The PDK used here is ASAP7 with modified .lib files: the timing, capacitance and power values were changed, while the .lef, .gds and wire RC files are unchanged. All results below are for the modified .lib, and differ from what the original PDK gives.

File: src/rtl/alu_op_sequencer.sv
// rtl/alu_op_sequencer.sv - command/response sequencer driving a combinational ALU, with sticky NZCV flags
// Optional feature macro: ALU_SEQ_FWD_EN (adds cmd_fwd and a last-result forwarding register onto alu_a)
module alu_op_sequencer #(
  parameter int DATA_W = 64,
  parameter int SEL_W  = 5,
  parameter int SETTLE = 1
) (
  input  logic              clock,
  input  logic              reset_n,
  input  logic              cmd_valid,
  output logic              cmd_ready,
  input  logic [DATA_W-1:0] cmd_a,
  input  logic [DATA_W-1:0] cmd_b,
  input  logic [SEL_W-1:0]  cmd_sel,
  input  logic              cmd_cin,
  input  logic              cmd_setf,
`ifdef ALU_SEQ_FWD_EN
  input  logic              cmd_fwd,
`endif
  output logic [DATA_W-1:0] alu_a,
  output logic [DATA_W-1:0] alu_b,
  output logic [SEL_W-1:0]  alu_sel,
  output logic [1:0]        alu_cin,
  input  logic [DATA_W-1:0] alu_out,
  input  logic [1:0]        alu_cout,
  input  logic [3:0]        alu_status,
  output logic              rsp_valid,
  input  logic              rsp_ready,
  output logic [DATA_W-1:0] rsp_data,
  output logic [1:0]        rsp_cout,
  output logic [3:0]        rsp_status,
  output logic [3:0]        flags,
  output logic              busy
);

  // A settle time of zero cannot be honoured by a registered capture, so clamp to one cycle.
  localparam int SETTLE_EFF = (SETTLE < 1) ? 1 : SETTLE;
  localparam int CNT_W      = (SETTLE_EFF > 1) ? $clog2(SETTLE_EFF) : 1;
  localparam logic [CNT_W-1:0] CNT_LOAD = CNT_W'(SETTLE_EFF - 1);

  typedef enum logic [1:0] {
    S_IDLE   = 2'd0,
    S_SETTLE = 2'd1,
    S_RESP   = 2'd2
  } state_t;

  state_t            state_q;
  logic [CNT_W-1:0]  cnt_q;
  logic [CNT_W-1:0]  cnt_d;
  logic              setf_q;
  logic              cmd_ready_q;
  logic              busy_q;
  logic              rsp_valid_q;
  logic [DATA_W-1:0] alu_a_q;
  logic [DATA_W-1:0] alu_b_q;
  logic [SEL_W-1:0]  alu_sel_q;
  logic [1:0]        alu_cin_q;
  logic [DATA_W-1:0] rsp_data_q;
  logic [1:0]        rsp_cout_q;
  logic [3:0]        rsp_status_q;
  logic [3:0]        flags_q;
  logic [DATA_W-1:0] a_src;

`ifdef ALU_SEQ_FWD_EN
  logic [DATA_W-1:0] last_q;

  // Chained ops take operand A from the previous captured result instead of the command.
  always_comb begin
    a_src = cmd_fwd ? last_q : cmd_a;
  end

  // Last-result register follows every capture so the next op can chain on it.
  always_ff @(posedge clock or negedge reset_n) begin
    if (!reset_n) begin
      last_q <= '0;
    end else if (state_q == S_SETTLE && cnt_q == '0) begin
      last_q <= alu_out;
    end
  end
`else
  // Without forwarding, operand A always comes straight from the command.
  always_comb begin
    a_src = cmd_a;
  end
`endif

  // Settle countdown step used while waiting for the ALU outputs to become valid.
  always_comb begin
    cnt_d = cnt_q - 1'b1;
  end

  // Sequencer FSM: accept, hold ALU inputs for the settle time, capture, then hand off the response.
  always_ff @(posedge clock or negedge reset_n) begin
    if (!reset_n) begin
      state_q      <= S_IDLE;
      cnt_q        <= '0;
      setf_q       <= 1'b0;
      cmd_ready_q  <= 1'b1;
      busy_q       <= 1'b0;
      rsp_valid_q  <= 1'b0;
      alu_a_q      <= '0;
      alu_b_q      <= '0;
      alu_sel_q    <= '0;
      alu_cin_q    <= '0;
      rsp_data_q   <= '0;
      rsp_cout_q   <= '0;
      rsp_status_q <= '0;
      flags_q      <= '0;
    end else begin
      case (state_q)
        S_IDLE: begin
          if (cmd_valid) begin
            alu_a_q     <= a_src;
            alu_b_q     <= cmd_b;
            alu_sel_q   <= cmd_sel;
            alu_cin_q   <= {1'b0, cmd_cin};
            setf_q      <= cmd_setf;
            cnt_q       <= CNT_LOAD;
            cmd_ready_q <= 1'b0;
            busy_q      <= 1'b1;
            state_q     <= S_SETTLE;
          end
        end
        S_SETTLE: begin
          if (cnt_q == '0) begin
            rsp_data_q   <= alu_out;
            rsp_cout_q   <= alu_cout;
            rsp_status_q <= alu_status;
            if (setf_q) begin
              flags_q <= alu_status;
            end
            rsp_valid_q <= 1'b1;
            state_q     <= S_RESP;
          end else begin
            cnt_q <= cnt_d;
          end
        end
        S_RESP: begin
          if (rsp_ready) begin
            rsp_valid_q <= 1'b0;
            cmd_ready_q <= 1'b1;
            busy_q      <= 1'b0;
            state_q     <= S_IDLE;
          end
        end
        default: begin
          rsp_valid_q <= 1'b0;
          cmd_ready_q <= 1'b1;
          busy_q      <= 1'b0;
          state_q     <= S_IDLE;
        end
      endcase
    end
  end

  assign cmd_ready  = cmd_ready_q;
  assign busy       = busy_q;
  assign rsp_valid  = rsp_valid_q;
  assign alu_a      = alu_a_q;
  assign alu_b      = alu_b_q;
  assign alu_sel    = alu_sel_q;
  assign alu_cin    = alu_cin_q;
  assign rsp_data   = rsp_data_q;
  assign rsp_cout   = rsp_cout_q;
  assign rsp_status = rsp_status_q;
  assign flags      = flags_q;

endmodule
File: config.mk
export PLATFORM = asap7
export DESIGN_NAME = alu_op_sequencer
export DESIGN_NICKNAME = d
export VERILOG_FILES = /design/src/rtl/alu_op_sequencer.sv
export SDC_FILE = /design/constraint.sdc
export NUM_CORES = 1
export LEC_CHECK = 0
export BUFFER_PORTS_ARGS = -buffer_cell BUFx2_ASAP7_75t_R
export CELL_PAD_IN_SITES_DETAIL_PLACEMENT = 0
export CELL_PAD_IN_SITES_GLOBAL_PLACEMENT = 1
export CORE_UTILIZATION = 39
export CORNER = TC
export DETAILED_ROUTE_END_ITERATION = 10
export PLACE_DENSITY = 0.89
export SYNTH_ARGS = -nofsm -noshare
export SYNTH_HDL_FRONTEND = slang
export SYNTH_SLANG_ARGS = --single-unit
export TC_NLDM_LIB_FILES = /design/modified/asap7sc7p5t_AO_RVT_TT_nldm_211120.lib /design/modified/asap7sc7p5t_INVBUF_RVT_TT_nldm_220122.lib /design/modified/asap7sc7p5t_OA_RVT_TT_nldm_211120.lib /design/modified/asap7sc7p5t_SIMPLE_RVT_TT_nldm_211120.lib /design/modified/asap7sc7p5t_SEQ_RVT_TT_nldm_220123.lib
File: constraint.sdc
# times in ps, capacitances in fF
create_clock -name clock -period 170 [get_ports clock]
set_input_delay 8.5 -clock clock [delete_from_list [all_inputs] [get_ports clock]]
set_output_delay 8.5 -clock clock [all_outputs]
set_load 2 [all_outputs]
File: asap7_excerpts/config.mk
# Some lines of asap7/config.mk
# The design's config.mk overrides what is set with ?=.
export DONT_USE_CELLS          = *x1p*_ASAP7* *xp*_ASAP7*
export DONT_USE_CELLS          += SDF* ICG*
export PLACE_DENSITY ?= 0.60
export MIN_ROUTING_LAYER       ?= M2
export MIN_CLK_ROUTING_LAYER   ?= M4
export MAX_ROUTING_LAYER       ?= M7
File: asap7_excerpts/tech.lef
# Some lines of asap7/lef/asap7_tech_1x_201209.lef
LAYER M2
  TYPE ROUTING ;
  DIRECTION HORIZONTAL ;
  WIDTH 0.018 ;
  PITCH 0.045 0.036 ;
END M2
LAYER M3
  TYPE ROUTING ;
  DIRECTION VERTICAL ;
  PITCH 0.036 ;
  WIDTH 0.018 ;
END M3
LAYER M4
  TYPE ROUTING ;
  DIRECTION HORIZONTAL ;
  PITCH 0.048 ;
  WIDTH 0.024 ;
END M4
LAYER M5
  TYPE ROUTING ;
  DIRECTION VERTICAL ;
  PITCH 0.048 ;
  WIDTH 0.024 ;
END M5
LAYER M6
  TYPE ROUTING ;
  DIRECTION HORIZONTAL ;
  PITCH 0.064 ;
  WIDTH 0.032 ;
END M6
LAYER M7
  TYPE ROUTING ;
  DIRECTION VERTICAL ;
  PITCH 0.064 ;
  WIDTH 0.032 ;
  TYPE ROUTING ;
  DIRECTION VERTICAL ;
END M7
# Some lines of asap7/lef/asap7sc7p5t_28_R_1x_220121a.lef
SITE asap7sc7p5t
  CLASS CORE ;
  SIZE 0.054 BY 0.270 ;
END asap7sc7p5t
File: asap7_excerpts/setRC.tcl
# Some lines of asap7/setRC.tcl
# Resistance in kohm and capacitance in fF, per um of wire. Final timing uses extracted values instead.
set_layer_rc -layer M2 -resistance 4.62311E-02 -capacitance 1.84542E-01
set_layer_rc -layer M3 -resistance 3.63251E-02 -capacitance 1.53955E-01
set_layer_rc -layer M4 -resistance 2.03083E-02 -capacitance 1.89434E-01
set_layer_rc -layer M5 -resistance 1.93005E-02 -capacitance 1.71593E-01
set_layer_rc -layer M6 -resistance 1.18619E-02 -capacitance 1.76146E-01
set_layer_rc -layer M7 -resistance 1.25311E-02 -capacitance 1.47030E-01
set_wire_rc -signal -resistance 3.23151E-02 -capacitance 1.73323E-01
set_wire_rc -clock -resistance 5.13971E-02 -capacitance 1.44549E-01
File: asap7_excerpts/modified/cells.lib
/* modified .lib (not the original values) */
/* Excerpt of the modified library that the flow read. Cells: for some kinds of gate, the type with
   the most instances after synthesis of run 1. Some cells of the worst setup path after synthesis
   of run 1 are included. Some of that path's arcs have their delay table, with only the index
   points near the path's slews and loads. Where several tables fit an arc's edges, the slowest sets
   its delay; tables that set no delay on this path are left out. Further tables are examples, with
   their first few index points only. Units and nominal conditions, the same in each file, are given
   once. Other cells, attributes and tables are omitted. */
/* /design/modified/asap7sc7p5t_AO_RVT_TT_nldm_211120.lib (modified) */
library (asap7sc7p5t_AO_RVT_TT_nldm_211120) {
  delay_model : table_lookup;
  capacitive_load_unit (1,ff);
  leakage_power_unit : "1pW";
  time_unit : "1ps";
  voltage_unit : "1V";
  nom_voltage : 0.7;
  lu_table_template (delay_template_7x7_x1) {
    variable_1 : input_net_transition;
    variable_2 : total_output_net_capacitance;
  }
  power_lut_template (power_template_7x7_x1) {
    variable_1 : input_transition_time;
    variable_2 : total_output_net_capacitance;
  }
  cell (AO21x1_ASAP7_75t_R) {
    area : 0.08748;
    leakage_power () {
      value : 226.893;
    }
    pin (Y) {
      direction : output;
      function : "(A1 * A2) + (B)";
      timing () {
        related_pin : "B";
        timing_sense : positive_unate;
        timing_type : combinational;
        when : "(!A1 * A2)";
        cell_rise (delay_template_7x7_x1) {
          index_1 ("5, 10, 20");
          index_2 ("0.72, 1.44");
          values ( \
            "10.8636, 13.3005", \
            "12.2565, 14.6982", \
            "14.6016, 17.0506" \
          );
        }
      }
      internal_power () {
        related_pin : "B";
        when : "(!A1 * !A2)";
        rise_power (power_template_7x7_x1) {
          index_1 ("5, 10");
          index_2 ("0.72, 1.44");
          values ( \
            "0.0919755, 0.0956647", \
            "0.0881899, 0.0916707" \
          );
        }
      }
    }
    pin (A1) {
      direction : input;
      capacitance : 0.478181;
      rise_capacitance : 0.478181;
      fall_capacitance : 0.470832;
    }
    pin (A2) {
      direction : input;
      capacitance : 0.490217;
      rise_capacitance : 0.490217;
      fall_capacitance : 0.489865;
    }
    pin (B) {
      direction : input;
      capacitance : 0.490834;
      rise_capacitance : 0.485479;
      fall_capacitance : 0.490834;
    }
  }
}
/* /design/modified/asap7sc7p5t_INVBUF_RVT_TT_nldm_220122.lib (modified) */
library (asap7sc7p5t_INVBUF_RVT_TT_nldm_211120) {
  lu_table_template (delay_template_7x7_x1) {
    variable_1 : input_net_transition;
    variable_2 : total_output_net_capacitance;
  }
  cell (BUFx2_ASAP7_75t_R) {
    area : 0.0729;
    leakage_power () {
      value : 275.581;
    }
    pin (Y) {
      direction : output;
      function : "A";
      timing () {
        related_pin : "A";
        timing_sense : positive_unate;
        timing_type : combinational;
        cell_rise (delay_template_7x7_x1) {
          index_1 ("10, 20");
          index_2 ("1.44, 2.88, 5.76");
          values ( \
            "10.6054, 12.445, 15.8933", \
            "12.4363, 14.2884, 17.6597" \
          );
        }
      }
    }
    pin (A) {
      direction : input;
      capacitance : 0.641135;
      rise_capacitance : 0.641135;
      fall_capacitance : 0.641076;
    }
  }
  cell (INVx1_ASAP7_75t_R) {
    area : 0.04374;
    leakage_power () {
      value : 69.576;
    }
    pin (Y) {
      direction : output;
      function : "!A";
      timing () {
        related_pin : "A";
        timing_sense : negative_unate;
        timing_type : combinational;
        cell_rise (delay_template_7x7_x1) {
          index_1 ("20, 40, 80, 160");
          index_2 ("0.72, 1.44, 2.88");
          values ( \
            "11.3613, 14.9632, 20.7413", \
            "15.3761, 20.2846, 27.6714", \
            "20.6621, 27.5608, 37.9659", \
            "27.9939, 37.5386, 51.9998" \
          );
        }
      }
    }
    pin (A) {
      direction : input;
      capacitance : 0.681921;
      rise_capacitance : 0.681921;
      fall_capacitance : 0.681612;
    }
  }
}
/* /design/modified/asap7sc7p5t_OA_RVT_TT_nldm_211120.lib (modified) */
library (asap7sc7p5t_OA_RVT_TT_nldm_211120) {
  lu_table_template (delay_template_7x7_x1) {
    variable_1 : input_net_transition;
    variable_2 : total_output_net_capacitance;
  }
  cell (OA21x2_ASAP7_75t_R) {
    area : 0.10206;
    leakage_power () {
      value : 309.41;
    }
    pin (Y) {
      direction : output;
      function : "(A1 * B) + (A2 * B)";
      timing () {
        related_pin : "A1";
        timing_sense : positive_unate;
        timing_type : combinational;
        cell_rise (delay_template_7x7_x1) {
          index_1 ("5, 10, 20");
          index_2 ("1.44, 2.88");
          values ( \
            "14.0934, 16.5575", \
            "15.1096, 17.572", \
            "17.3214, 19.7464" \
          );
        }
      }
    }
    pin (A1) {
      direction : input;
      capacitance : 0.582418;
      rise_capacitance : 0.574502;
      fall_capacitance : 0.582418;
    }
    pin (A2) {
      direction : input;
      capacitance : 0.614136;
      rise_capacitance : 0.61312;
      fall_capacitance : 0.614136;
    }
    pin (B) {
      direction : input;
      capacitance : 0.601287;
      rise_capacitance : 0.601287;
      fall_capacitance : 0.593367;
    }
  }
}
/* /design/modified/asap7sc7p5t_SIMPLE_RVT_TT_nldm_211120.lib (modified) */
library (asap7sc7p5t_SIMPLE_RVT_TT_nldm_211120) {
  lu_table_template (delay_template_7x7_x1) {
    variable_1 : input_net_transition;
    variable_2 : total_output_net_capacitance;
  }
  power_lut_template (power_template_7x7_x1) {
    variable_1 : input_transition_time;
    variable_2 : total_output_net_capacitance;
  }
  cell (AND3x1_ASAP7_75t_R) {
    area : 0.08748;
    leakage_power () {
      value : 119.904;
    }
    pin (Y) {
      direction : output;
      function : "(A * B * C)";
      timing () {
        related_pin : "A";
        timing_sense : positive_unate;
        timing_type : combinational;
        cell_rise (delay_template_7x7_x1) {
          index_1 ("10, 20, 40");
          index_2 ("0.72, 1.44");
          values ( \
            "18.0952, 21.0824", \
            "20.3308, 23.2321", \
            "24.1316, 27.1201" \
          );
        }
      }
    }
    pin (A) {
      direction : input;
      capacitance : 0.507189;
      rise_capacitance : 0.506628;
      fall_capacitance : 0.507189;
    }
    pin (B) {
      direction : input;
      capacitance : 0.475593;
      rise_capacitance : 0.475593;
      fall_capacitance : 0.465347;
    }
    pin (C) {
      direction : input;
      capacitance : 0.474969;
      rise_capacitance : 0.474969;
      fall_capacitance : 0.463778;
    }
  }
  cell (NAND2x1_ASAP7_75t_R) {
    area : 0.08748;
    leakage_power () {
      value : 108.57;
    }
    pin (Y) {
      direction : output;
      function : "(!A) + (!B)";
      timing () {
        related_pin : "A";
        timing_sense : negative_unate;
        timing_type : combinational;
        cell_rise (delay_template_7x7_x1) {
          index_1 ("5, 10");
          index_2 ("0.72, 1.44");
          values ( \
            "6.12249, 7.87137", \
            "7.13457, 8.94086" \
          );
        }
      }
    }
    pin (A) {
      direction : input;
      capacitance : 1.0991;
      rise_capacitance : 1.0991;
      fall_capacitance : 1.05891;
    }
    pin (B) {
      direction : input;
      capacitance : 1.09927;
      rise_capacitance : 1.09762;
      fall_capacitance : 1.09927;
    }
  }
  cell (NOR2x1_ASAP7_75t_R) {
    area : 0.08748;
    leakage_power () {
      value : 96.0135;
    }
    pin (Y) {
      direction : output;
      function : "(!A * !B)";
      timing () {
        related_pin : "A";
        timing_sense : negative_unate;
        timing_type : combinational;
        cell_rise (delay_template_7x7_x1) {
          index_1 ("5, 10");
          index_2 ("0.72, 1.44");
          values ( \
            "9.11622, 11.872", \
            "10.5931, 13.3707" \
          );
        }
      }
      internal_power () {
        related_pin : "B";
        rise_power (power_template_7x7_x1) {
          index_1 ("5, 10, 20");
          index_2 ("0.72, 1.44");
          values ( \
            "0.298786, 0.304642", \
            "0.289314, 0.298324", \
            "0.282809, 0.28761" \
          );
        }
      }
    }
    pin (A) {
      direction : input;
      capacitance : 1.08147;
      rise_capacitance : 1.04084;
      fall_capacitance : 1.08147;
    }
    pin (B) {
      direction : input;
      capacitance : 1.09855;
      rise_capacitance : 1.09855;
      fall_capacitance : 1.09589;
    }
  }
  cell (OR4x1_ASAP7_75t_R) {
    area : 0.10206;
    leakage_power () {
      value : 86.1621;
    }
    pin (Y) {
      direction : output;
      function : "(A) + (B) + (C) + (D)";
      timing () {
        related_pin : "A";
        timing_sense : positive_unate;
        timing_type : combinational;
        cell_rise (delay_template_7x7_x1) {
          index_1 ("5, 10");
          index_2 ("0.72, 1.44, 2.88");
          values ( \
            "7.01818, 8.61234, 11.6403", \
            "7.89953, 9.48615, 12.5169" \
          );
        }
      }
    }
    pin (A) {
      direction : input;
      capacitance : 0.649831;
      rise_capacitance : 0.649831;
      fall_capacitance : 0.645823;
    }
    pin (B) {
      direction : input;
      capacitance : 0.601522;
      rise_capacitance : 0.589771;
      fall_capacitance : 0.601522;
    }
    pin (C) {
      direction : input;
      capacitance : 0.597077;
      rise_capacitance : 0.585362;
      fall_capacitance : 0.597077;
    }
    pin (D) {
      direction : input;
      capacitance : 0.618283;
      rise_capacitance : 0.604723;
      fall_capacitance : 0.618283;
    }
  }
  cell (TIEHIx1_ASAP7_75t_R) {
    area : 0.04374;
    leakage_power () {
      value : 1.64845;
    }
    pin (H) {
      direction : output;
      function : "1";
    }
  }
}
/* /design/modified/asap7sc7p5t_SEQ_RVT_TT_nldm_220123.lib (modified) */
library (asap7sc7p5t_SEQ_RVT_TT_nldm_220123) {
  lu_table_template (delay_template_7x7) {
    variable_1 : input_net_transition;
    variable_2 : total_output_net_capacitance;
  }
  power_lut_template (passive_power_template_7x1) {
    variable_1 : input_transition_time;
  }
  cell (DFFASRHQNx1_ASAP7_75t_R) {
    area : 0.37908;
    leakage_power () {
      value : 285.669;
    }
    pin (QN) {
      direction : output;
      function : "IQN";
      timing () {
        related_pin : "CLK";
        timing_sense : non_unate;
        timing_type : rising_edge;
        cell_fall (delay_template_7x7) {
          index_1 ("5, 10");
          index_2 ("2.88, 5.76, 11.52");
          values ( \
            "54.445, 65.3227, 82.8306", \
            "55.8458, 66.7233, 84.2351" \
          );
        }
      }
    }
    pin (CLK) {
      direction : input;
      capacitance : 0.481415;
      rise_capacitance : 0.481415;
      fall_capacitance : 0.47954;
      internal_power () {
        when : "(!D * !RESETN * !SETN * !QN)";
        rise_power (passive_power_template_7x1) {
          index_1 ("5, 10");
          values ( \
            "0.245653, 0.242979" \
          );
        }
      }
    }
    pin (D) {
      direction : input;
      capacitance : 0.584146;
      rise_capacitance : 0.584146;
      fall_capacitance : 0.581105;
    }
    pin (RESETN) {
      direction : input;
      capacitance : 0.769382;
      rise_capacitance : 0.769382;
      fall_capacitance : 0.766817;
    }
    pin (SETN) {
      direction : input;
      capacitance : 1.12263;
      rise_capacitance : 1.12033;
      fall_capacitance : 1.12263;
    }
    ff (IQN,IQNN) {
      clear : "!SETN";
      clocked_on : "CLK";
      next_state : "!D";
      preset : "!RESETN";
    }
  }
}
(results with the modified .lib)
==> The excerpt's cells in the synthesized netlist of run 1 <==
{ "synth_cells_by_type": {"columns": ["cell", "n", "total_area_um2"], "rows": [
  ["INVx1", 215, 9.404],
  ["DFFASRHQNx1", 214, 81.123],
  ["AO21x1", 195, 17.059],
  ["NOR2x1", 135, 11.810],
  ["AND3x1", 71, 6.211],
  ["BUFx2", 27, 1.968],
  ["OA21x2", 5, 0.510],
  ["OR4x1", 4, 0.408],
  ["NAND2x1", 2, 0.175],
  ["TIEHIx1", 1, 0.044],
  ["other types (9)", 44, 5.890],
  ["total", 913, 134.603]
]} }

==> Slew, load and delay along the worst setup path after synthesis of run 1 <==
No wires, ideal clock.
{ "synth_launch": {"kind": "register -> register", "launch_clk_at_ps": 0.0} }
{ "synth_path_arcs": {"columns": ["cell", "arc", "edges", "input_slew_ps", "load_cap_fF", "arc_delay_ps", "t_out_ps"], "rows": [
  ["DFFASRHQNx1", "CLK->QN", "rise->fall", 0.0, 4.96, 60.9, 60.9],
  ["INVx1", "A->Y", "fall->rise", 41.6, 1.85, 22.7, 83.6],
  ["BUFx3", "A->Y", "rise->rise", 26.3, 6.01, 16.2, 99.9],
  ["BUFx2", "A->Y", "rise->rise", 12.3, 5.31, 15.8, 115.6],
  ["AND3x1", "A->Y", "rise->rise", 15.1, 0.49, 18.3, 133.9],
  ["AO21x1", "B->Y", "rise->rise", 8.5, 0.58, 11.4, 145.3]
]} }
{ "synth_capture": {"arrival_ps": 145.3, "required_time_ps": 154.9, "slack_ps": 9.6} }

(results with the modified .lib)
==> results of run 1 <==
==> final timing paths <==
check	from	end	slack, ps	cells past startpoint
min	cmd_a[31]	alu_a[31]	-8	4
min reg2reg	cmd_ready	cmd_ready	48	1
max	state_q[0]	alu_b[24]	-15	6
max in group asynchronous	reset_n	rsp_cout[0]	123	7
min in group asynchronous	reset_n	rsp_status[0]	2	6
max reg2reg	state_q[0]	alu_b[24]	-15	6
==> cell usage in the layout (no fill, tap or decap), types with 5 or more instances in the layout <==
master | synthesis | final
AND3x1_ASAP7_75t_R | 71 | 71
AO21x1_ASAP7_75t_R | 195 | 195
AO21x2_ASAP7_75t_R | 11 | 11
BUFx12_ASAP7_75t_R | 0 | 6
BUFx12f_ASAP7_75t_R | 2 | 11
BUFx16f_ASAP7_75t_R | 0 | 7
BUFx2_ASAP7_75t_R | 27 | 1125
BUFx3_ASAP7_75t_R | 2 | 32
BUFx4_ASAP7_75t_R | 0 | 7
BUFx4f_ASAP7_75t_R | 0 | 5
BUFx6f_ASAP7_75t_R | 23 | 18
BUFx8_ASAP7_75t_R | 0 | 28
DFFASRHQNx1_ASAP7_75t_R | 214 | 214
INVx1_ASAP7_75t_R | 215 | 213
NOR2x1_ASAP7_75t_R | 135 | 55
NOR2x2_ASAP7_75t_R | 0 | 80
OA21x2_ASAP7_75t_R | 5 | 5
TIEHIx1_ASAP7_75t_R | 1 | 214
==> kinds of logic after synthesis <==
kind of cell / share of synthesized area (%)
buffers and inverters: 11.5
AO/OA/AOI/OAI: 14.2
flip-flops: 60.3
AND/OR/NAND/NOR: 14.0
other: 0.0650
==> per-layer routing <==
layer  vias to the layer above  share of wire (%)  GRT usage (%)
M7                           -               0.11              0
M5                           6                6.1           4.20
M4                         358                 14           5.14
M2                        7823                 27           22.2
M6                           4                  0              0
M1                        5338                  -              -
M3                        1631                 52           21.2
==> layout make-up <==
type | count | area (sq um) | share of cell area, %
inverters | 215 | 9.43 | 3.80
well taps | 136 | 3.97 | 1.60
tie cells | 215 | 9.40 | 3.79
flip-flops and latches | 214 | 81.1 | 32.7
clock buffers | 41 | 6.74 | 2.71
repair buffers | 1203 | 94.9 | 38.2
multi-input cells | 428 | 42.7 | 17.2
==> registers in the layout, indices dropped and copies added (netlist names), 2 cells and up <==
signal and cells:
rsp_cout 2, alu_a 64, rsp_data 64, rsp_status 4
alu_sel 5, flags 4, state_q 2, alu_b 64
==> synth_stat cells, drive strengths merged <==
| cell | count |
|---|---|
| NOR2 | 135 |
| NAND2 | 2 |
| AND3 | 72 |
| DFFASRHQN | 214 |
| TIELO | 1 |
| INV | 215 |
| TIEHI | 1 |
| AO22 | 2 |
| OR4 | 4 |
| OA21 | 5 |
| AOI21 | 1 |
| AO21 | 206 |
| OR3 | 1 |
| BUF | 54 |
==> power groups by stage <==
stage               logic, mW  registers [mW]  clock network, mW
floorplan                2.39            2.75                  0
global placement         3.31            2.79                  0
detailed placement       3.34            2.79                  0
CTS                      3.76            2.78               1.12
global route             4.69            2.97               1.17
finish                   4.54            2.94               1.12
==> stage by stage <==
stage | total power, mW | std cells
6_report | 8.60 | 2452
5_1_grt | 8.83 | 2452
4_1_cts | 7.67 | 2039
3_5_place_dp | 6.14 | 1656
3_3_place_gp | 6.10 | 1656
2_1_floorplan | 5.14 | 1126
==> worst max-delay path: stages, from the launching register on <==
cell and delay, ps:
DFFASRHQNx1_ASAP7_75t_R 56, AND3x4_ASAP7_75t_R 30, BUFx12f_ASAP7_75t_R 11, BUFx16f_ASAP7_75t_R 13, NOR2x2_ASAP7_75t_R 15, AO21x1_ASAP7_75t_R 15, BUFx2_ASAP7_75t_R 10
==> timing repair <==
| action | CTS | global route |
|---|---|---|
| hold endpoints to repair | 393 | 212 |
| setup buffers | 0 | 22 |
| hold buffers | 342 | 410 |
| setup endpoints to repair | 0 | 133 |
| resized for setup | 0 | 143 |
==> impl.org, run 1 <==
** Routing
- 1st-pass router iterations :: 4
- Summed over all nets, wire length on M4 after detailed routing comes to 757 microns.
- The count of nets left with antenna violations once routing finished came out at 0.
- In the routed design, unresolved DRC markers number 0.
- Wire segments on M3 add up to 2.78 mm in the final route.
- In this run, the number of DRC markers left after iteration 0 of detailed routing was 348.
- After detailed routing, the average wire length per cell comes to 2.17 microns.
- Detailed-route vias per instance :: 6.18
- WL M2 :: 1.44 mm
- Summed over all layers, the routed wires come to 5.31 mm.
- Summing over every cut layer, the via total after detailed routing is 15200.

** Layout
- Final design utilization :: 73.0%
- Final Net Count :: 2509
- Compared with the post-synthesis result, the final layout area differs by 84.4%.
- The repair_antennas step left the layout with diodes totalling 0.
- Count of filler cells inserted in the layout :: 1225
- Ratio of cells with drive above 1 in the final layout :: 58.0%
- Once layout is done, the placed cells without fillers occupy 248 sq um.

** Hold path
- The tightest min-delay check is of the input pin to flop type.

** Critical path
- CP max FO :: 40
- STA classifies the critical path startpoint as a flop.
- STA puts the critical path data required time at 209 ps.
- Endpoint type of the worst setup path :: flop
- Category of the most critical setup path :: flop to flop
- Data on the critical path arrives at its endpoint at 224 ps.

** Status
- Result of the run :: finished, violations left
- Failing checks :: negative hold slack, negative setup slack

** Global routing
- The via count of the first global-routing pass was 11700.
- All-layer global routing usage :: 10.7%
- The first global-routing pass estimated 5.94 mm of wire.
- Total gr overflow :: 0
- Maximum number of pins on one net before global-route repair :: 78

** Floorplanning
- The floorplan step defined a die boundary enclosing 423 sq um.
- In this run the count of I/O pins placed on the die edge is 421.
- Measured along the x axis, the die boundary spans 20.6 microns.
- Number of cell rows :: 68
- For this configuration, the core starts out at a cell density of 39.6%.
- Die height :: 20.6 microns
- The region available for standard cell placement spans 340 sq um.

** Logic synthesis
- Counting flops and latches in the post-synthesis netlist gives 214.
- After synthesis, the netlist uses 19 different library cells.
- After technology mapping, the gate count stands at 913.
- Sequential element share of the synthesized area :: 60.3%
- Summed over all instances, the cell type with the most area after synthesis is DFFASRHQNx1_ASAP7_75t_R.
- Cell types with the largest area share after synthesis :: DFFASRHQNx1_ASAP7_75t_R 60%, AO21x1_ASAP7_75t_R 13%, NOR2x1_ASAP7_75t_R 8.8%
- Mean cell area of the mapped netlist :: 0.147 sq um
- For this run, the number of Yosys warnings is 1.
- Share of the synthesized area in the top cell type :: 60.3%
- The synthesized netlist occupies a cell area of 135 sq um.

** Clock network
- CTS tree :: built
- The tree is rooted in a BUFx4_ASAP7_75t_R.
- In this run the number of H-tree levels came out at 1.
- Counting the buffers created by CTS gives 23.
- The longest clock path from root to sink contains 3 buffers.
- For the worst-skew pair, the clock arrives at the later sink with an insertion delay of 53 ps.
- Clock transition at the registers of the reported paths :: 10 ps
- For this design, the sink count on the clock tree is 214.

** Power
- Part of the power in combinational logic :: 52.8%
- Per report_power, the clock group accounts for 13.1% of the total.
- Registers are responsible for 34.2% of the overall power.
- Pwr dens :: 34600 nW/um^2
- VDD sags by at most 10.2 mV.
- For this design the static power due to leakage is 317 nW.
- The analysis attributes to net switching a power of 3.57 mW.
- Design internal power :: 5.03 mW
- Switching fraction of total power :: 41.5%

** Placement
- At the placement stage, the worst setup path has a slack of 12.3 ps.
- Final RePlAce weighted congestion :: 0.581
- DPL Wire Length :: 2.63 mm
- Area post-placement :: 177 sq um
- Port buffering added 419 buffers.

** STA
- Setup repair after global routing could not meet its margin everywhere.
- The clock arrives with 4.88 ps of skew.
- Endpoints failing setup :: 111
- The worst path in the final design needs a cycle of 185 ps, including I/O delays and setup.
- Final Hold Fails :: 49
- Across all setup checks in the final design, the least slack found is -15.1 ps.
- Fin crit share :: 109%
- At the pin with the least slew margin, the transition time is 83.2 ps.
- On the final layout, the worst hold slack is -8.21 ps.
- Count of final max-slew check failures :: 0
- Final setup TNS :: -477 ps
- Static timing analysis puts the maximum clock frequency at 5400 MHz.
- The worst pin sits at a relative slew slack of 74.0%.

** Flow run
- Number of max-cap violations :: 0
Power figures use the tool's default switching activity.
==> run 2, diff against run 1 <==
--- a/config.mk
+++ b/config.mk
@@ -8,6 +8,7 @@
 export BUFFER_PORTS_ARGS = -buffer_cell BUFx2_ASAP7_75t_R
 export CELL_PAD_IN_SITES_DETAIL_PLACEMENT = 0
 export CELL_PAD_IN_SITES_GLOBAL_PLACEMENT = 1
+export CORE_ASPECT_RATIO = 1.1
 export CORE_UTILIZATION = 39
 export CORNER = TC
 export DETAILED_ROUTE_END_ITERATION = 10
(results with the modified .lib)
==> impl.org, run 2 (synthesis results as in run 1) <==
** Routing
- In this run the remaining antenna-violating nets after routing total 0.
- Routed vias :: 14600
- WL M2 :: 1.35 mm
- Highest routed layer :: M7
- The routed design has 4.84 mm of wire.
- Post-route DRC violation count :: 0
- DRC violation total after the first TritonRoute iteration :: 318
- Using the TritonRoute via totals, the vias-per-cell ratio works out to 5.92.
- After detailed routing, the average wire length per cell comes to 1.97 microns.
- Wire length on M4 :: 701 microns
- Detail Route M3 WL :: 2.51 mm
- 1st-pass router iterations :: 4

** Layout
- Leaving out fill and tap cells, the most frequent cell in the layout is BUFx2_ASAP7_75t_R.
- The number of antenna diodes in the final layout is 0.
- Count of filler cells inserted in the layout :: 1291
- Cells fill 70.7% of the core in the end.
- Of the cells placed in the final design, the portion with a size suffix greater than 1 is 55.3%.
- Final Net Count :: 2512
- Most frequent cells in the layout :: 1178 x BUFx2_ASAP7_75t_R, 214 x INVx1_ASAP7_75t_R, 214 x DFFASRHQNx1_ASAP7_75t_R, 214 x TIEHIx1_ASAP7_75t_R, 195 x AO21x1_ASAP7_75t_R
- Compared with the post-synthesis result, the final layout area differs by 77.9%.

** Critical path
- By startpoint and endpoint, the worst setup path is classified as flop to flop.
- Critical Path, Cell by Cell :: AND3x4 > BUFx10 > NOR2x2 > AO21x1 > BUFx2
- The worst register-to-register path begins at state_q[0].
- The worst register-to-register path has a depth of 5.
- End of the worst register-to-register path :: alu_b[40]
- Data on the critical path is required at its endpoint by 207 ps.
- Slowest library cell on the worst path :: DFFASRHQNx1_ASAP7_75t_R
- Among cell families on the critical path, the largest total delay comes from flip-flops.
- The most critical setup path has its startpoint at state_q[0].
- Arrival time at the worst endpoint :: 218 ps
- Endpoint type of the worst setup path :: flop
- On the worst path, the slowest cell contributes a delay of 55 ps.
- Of all nets on the critical path, the largest fanout is 40.
- Launching element type of the critical path :: flop
- Setup slack on the worst reg-to-reg path comes out at -11 ps.
- Buf+Inv Stages, Crit Path :: 2

** Clock network
- CTS Buffer Depth :: 3
- TritonCTS built the clock tree.
- Number of buffers added by the clock tree synthesis step :: 23
- Counting every sink on the clock net gives 214.
- Clock transition at the registers of the reported paths :: 11 ps
- Htree depth :: 1
- Clock latency on the worst-skew pair :: 51 ps
- Clock tree synthesis selected as its root buffer the cell BUFx4_ASAP7_75t_R.

** STA
- For the pin with the worst max-slew slack, the measured transition is 127 ps.
- Setup violations remaining at the end of the flow were counted as 62.
- The clock arrives with 3.28 ps of skew.
- Based on the critical path, the design can be clocked at up to 5520 MHz.
- The final max-slew violation count was 0.
- Relative slew slack :: 60.4%
- Post-layout worst setup margin :: -11.0 ps
- Setup repair after global routing could not meet its margin everywhere.
- Across all hold checks on the routed design, the worst slack comes to -2.02 ps.
- Tmin final :: 181 ps
- The total count of hold-check failures in the final report came to 10.
- Of the available clock period, the critical path in the final layout requires 106%.

** Power
- The clock network burns 13.8% of the power.
- Design internal power :: 4.58 mW
- Maximum vdd drop :: 10.4 mV
- Pwr dens :: 32600 nW/um^2
- In this run, the combinational gates consume 49.8% of the power.
- Leakage Power :: 288 nW
- Of the total power, the share spent switching nets is 41.2%.
- After layout, the design draws a total of 7.80 mW.
- The analysis attributes to net switching a power of 3.22 mW.
- Per report_power, the sequential group accounts for 36.4% of the total.

** Floorplanning
- Die height :: 21.5 microns
- Number of top-level design ports :: 421
- Floorplan die width :: 19.7 microns
- The initial utilization of the core area, before any placement, comes to 39.8%.
- The floorplan has 71 rows.
- The region available for standard cell placement spans 339 sq um.
- The die covers 424 sq um.

** Hold path
- The path with the worst hold slack has its endpoint at rsp_data[57].
- Worst hold start :: alu_out[57]
- Min-Delay Path Depth :: 5
- In this run the worst hold path is classified as input pin to flop.

** Flow run
- Max-cap violations in this run came to 0.

** Status
- Failing checks :: negative hold slack, negative setup slack
- The flow ran to the end, but the final reports show violations.

** Global routing
- The first global-routing pass estimated 5.69 mm of wire.
- Entering global routing, the biggest net connects 78 pins.
- Number of global-route vias before repair :: 11400
- Across every metal layer, demand over resource in global routing totals 10.3%.
- For this run the aggregate overflow at the end of global routing stands at 0.

** Placement
- DPL Wire Length :: 2.62 mm
- Final RePlAce weighted congestion :: 0.574
- Count of input and output buffers :: 419
run 2: how the worst max path moves through the flow:
stage                    to  slack (ps)  cells past startpoint
6_report          alu_b[40]         -11                      5
5_1_grt           alu_b[32]          -6                      5
4_1_cts           alu_b[30]           1                      6
3_5_place_dp   rsp_data[36]           6                      4
3_3_place_gp   rsp_data[25]           8                      4
2_1_floorplan  rsp_data[55]          10                      5
run 2: metal layers:
| metal | GRT usage (%) | vias to the layer above |
|---|---|---|
| M6 | 0 | 4 |
| M4 | 5.27 | 300 |
| M5 | 3.63 | 4 |
| M1 | - | 5344 |
| M3 | 20.7 | 1409 |
| M2 | 21.5 | 7517 |
| M7 | 0 | - |
run 2: metrics by stage:
stage	cell area, sq um	std cells	hold slack, ps	setup TNS [ps]	setup slack (ps)
after global placement	176	1664	18.7	0	8.40
after global routing	239	2461	-5.61	-190	-5.82
after floorplan	144	1126	-13.1	0	9.58
after detailed placement	176	1664	18.9	0	6.24
final	239	2461	-2.02	-203	-11.0
after CTS	208	2047	-24.9	0	1.25
run 2: area by class of cell:
class                   instances  area [sq um]  share of cell area [%]
well taps                     142          4.14                    1.73
inverters                     215          9.42                    3.93
clock inverters                 1        0.0875                  0.0365
clock buffers                  40          6.30                    2.63
multi-input cells             428          39.0                    16.3
flip-flops and latches        214          81.1                    33.9
tie cells                     215          9.40                    3.93
repair buffers               1206          90.0                    37.6
run 2: power by group through the flow:
stage	Clock (mW)	Sequential, mW	Combinational (mW)
floorplan	0	2.75	2.39
global placement	0	2.79	3.30
detailed placement	0	2.79	3.32
CTS	1.08	2.78	3.55
global route	1.13	2.87	4.05
finish	1.07	2.84	3.89
run 2: worst min-delay path: stages:
cell	delay, ps
BUFx2_ASAP7_75t_R	9
BUFx2_ASAP7_75t_R	9
BUFx2_ASAP7_75t_R	9
AND3x1_ASAP7_75t_R	11
AO21x1_ASAP7_75t_R	13
run 2: what timing repair did:
| action | in CTS | in global routing |
|---|---|---|
| endpoints found under the hold margin | 319 | 213 |
| hold buffers | 342 | 411 |
| endpoints found under the setup margin | 0 | 147 |
| resized for setup | 0 | 26 |
| setup buffers | 0 | 3 |
==> run 3, diff against run 2 <==
--- a/config.mk
+++ b/config.mk
@@ -12,6 +12,7 @@
 export CORE_UTILIZATION = 39
 export CORNER = TC
 export DETAILED_ROUTE_END_ITERATION = 10
+export GPL_TIMING_DRIVEN = 0
 export PLACE_DENSITY = 0.89
 export SYNTH_ARGS = -nofsm -noshare
 export SYNTH_HDL_FRONTEND = slang
==> constraint.sdc (replaced) <==
# times in ps, capacitances in fF
create_clock -name clock -period 170 [get_ports clock]
set_input_delay 34 -clock clock [delete_from_list [all_inputs] [get_ports clock]]
set_output_delay 34 -clock clock [all_outputs]
set_load 2 [all_outputs]
(results with the modified .lib)
==> impl.org, run 3 (synthesis results as in run 1) <==
** Routing
- Per-cell routed wire length :: 1.88 microns
- 1st-pass router iterations :: 4
- Post-route DRC violation count :: 0
- The first routing iteration left 244 violations.
- After detailed routing, the number of vias per cell comes to 5.83.
- Summed over all layers, the routed wires come to 3.73 mm.
- The count of nets left with antenna violations once routing finished came out at 0.
- The routed layout has 11500 vias.

** Power
- Maximum vdd drop :: 8.57 mV
- Final Total Pwr :: 7.55 mW
- In this run the power density over the cells is 36900 nW/um^2.
- Leakage Power :: 228 nW

** Global routing
- The first global-routing pass estimated 5.53 mm of wire.
- Maximum number of pins on one net before global-route repair :: 85
- Global routing used 10.1% of the available tracks.
- Total gr overflow :: 0
- Number of global-route vias before repair :: 10800

** Critical path
- Arrival time at the worst endpoint :: 133 ps
- Counting cells, the worst reg-to-reg path comes to 6.
- Buf+Inv Stages, Crit Path :: 2
- CP max FO :: 2
- Across all register-to-register paths, the minimum setup slack is 9 ps.
- Critical R2R Launch :: state_q[0]
- STA classifies the critical path startpoint as a flop.
- Cell family with the largest share of critical-path delay :: flip-flops
- Largest stage delay on the critical path :: 52 ps
- Critical Path, Cell by Cell :: INVx1 > BUFx3
- Worst setup path start :: alu_b[23]
- Required time reported for the critical path endpoint :: 136 ps
- End of the worst register-to-register path :: rsp_data[24]
- Endpoint type of the worst setup path :: output port
- Slowest library cell on the worst path :: DFFASRHQNx1_ASAP7_75t_R
- The worst setup path is of the flop to output port kind.

** STA
- Count of final max-slew check failures :: 0
- After layout, the minimum clock period comes to 167 ps.
- Final worst clock skew :: 3.96 ps
- RSZ-0062 raised after global routing :: yes
- Summed over all failing endpoints, the final setup total negative slack is 0 ps.
- Dividing the final minimum period by the clock period gives 98.2%.
- Endpoints failing setup :: 0
- The total count of hold-check failures in the final report came to 0.
- Headroom to the max-slew limit came out at 37.6%.
- Based on the critical path, the design can be clocked at up to 5990 MHz.
- Transition time at the pin with the least slew margin :: 200 ps

** Placement
- After detailed placement, the design holds a cell count of 1689.
- DPL Wire Length :: 2.74 mm
- After detailed placement, the total cell area comes to 180 sq um.
- Final RePlAce weighted congestion :: 0.579
- Count of input and output buffers :: 419

** Clock network
- CTS built an H-tree with a depth of 1.
- CTS tree :: built
- The clock passes through at most 3 buffers.
- In this run, CTS created clock tree buffers numbering 23.
- Clock transition at the registers of the reported paths :: 11 ps
- The clock net in this run drives a total of 214 sinks.
- Clock root buffer master :: BUFx4_ASAP7_75t_R
- The later pin in the worst-skew pair is clocked with a latency of 52 ps.

** Hold path
- Min-Delay Path Depth :: 3
- Worst Hold Path EP :: rsp_data[18]
- The path class of the tightest hold or removal check is input pin to flop.
- Worst hold start :: alu_out[18]

** Layout
- The library cell used most frequently in the layout, excluding fill and tap cells, is BUFx2_ASAP7_75t_R.
- The area growth from synthesis to layout is 52.2%.
- At the end of the flow, the number of nets in the layout was 2034.
- The count of cells in the finished layout, fillers not included, comes to 1981.
- In the final layout, the share of cells above drive strength 1 is 42.6%.
- Most frequent cells in the layout :: 639 x BUFx2_ASAP7_75t_R, 215 x INVx1_ASAP7_75t_R, 214 x DFFASRHQNx1_ASAP7_75t_R, 214 x TIEHIx1_ASAP7_75t_R, 195 x AO21x1_ASAP7_75t_R
- The number of antenna diodes in the final layout is 0.
- Count of filler cells inserted in the layout :: 1633
- After routing the design area is 205 sq um.

** Floorplanning
- Number of cell rows :: 71
- The floorplan step defined a die boundary enclosing 424 sq um.
- The die is 19.7 microns wide.
- Core area :: 339 sq um
- The initial utilization of the core area, before any placement, comes to 39.8%.
- The floorplan step set the die height to 21.5 microns.
- During I/O placement, the number of pins put on the boundary was 421.

** Status
- The flow ran to the end, and the final reports show no timing, DRC or antenna violations.

** Flow run
- Number of max-cap violations :: 0
==> run 3: power by group <==
group | internal [mW] | total (mW) | switching (mW)
sequential | 2.32 | 2.75 | 0.430
clock | 0.486 | 1.01 | 0.527
combinational | 1.74 | 3.79 | 2.05
==> run 3: what timing repair did <==
action	in CTS	in global routing
gates resized for setup	0	17
hold buffers	161	43
hold endpoints to repair	175	46
setup endpoints to repair	75	165
cloned	0	0
setup buffers	2	47
==> run 3: stage by stage <==
stage,hold slack (ps),setup WS [ps],utilization [%]
floorplan,12.4,9.58,-
global placement,45.3,-160,52.8
detailed placement,45.5,-5.87,53.0
CTS,0.0303,0.578,58.3
global route,-0.321,-2.09,60.5
finish,2.98,3.02,60.5
==> run 3: metal layers <==
metal,routed length (microns),GRT usage [%],vias to the layer above,share of wire (%)
M1,-,-,4386,-
M3,1720,19.9,995,46
M7,0,0,-,0
M5,269,4.12,0,7.2
M6,0,0,0,0
M4,579,5.14,256,16
M2,1160,20.9,5904,31
==> run 3: tightest hold or removal path, stage by stage <==
cell and delay, ps:
BUFx2_ASAP7_75t_R 8, AND3x1_ASAP7_75t_R 11, AO21x1_ASAP7_75t_R 13
==> run 3: worst max path at each step <==
stage	to	slack, ps	cells past startpoint
floorplan	rsp_data[55]	10	5
global placement	cmd_ready	-160	1
detailed placement	rsp_cout[0]	-6	5
CTS	alu_a[14]	0.6	2
global route	alu_a[3]	-2	2
finish	alu_b[23]	3	2
==> run 3: layout make-up <==
| cell class | count | area, sq um | share of cell area, % |
|---|---|---|---|
| Inverter | 215 | 9.40 | 4.59 |
| Timing Repair Buffer | 674 | 50.9 | 24.8 |
| Sequential cell | 214 | 81.1 | 39.6 |
| Clock buffer | 39 | 5.95 | 2.90 |
| Tie cell | 215 | 9.40 | 4.59 |
| Multi-Input combinational cell | 428 | 38.0 | 18.5 |
| Tap cell | 142 | 4.14 | 2.02 |
| Buffer | 54 | 6.02 | 2.94 |
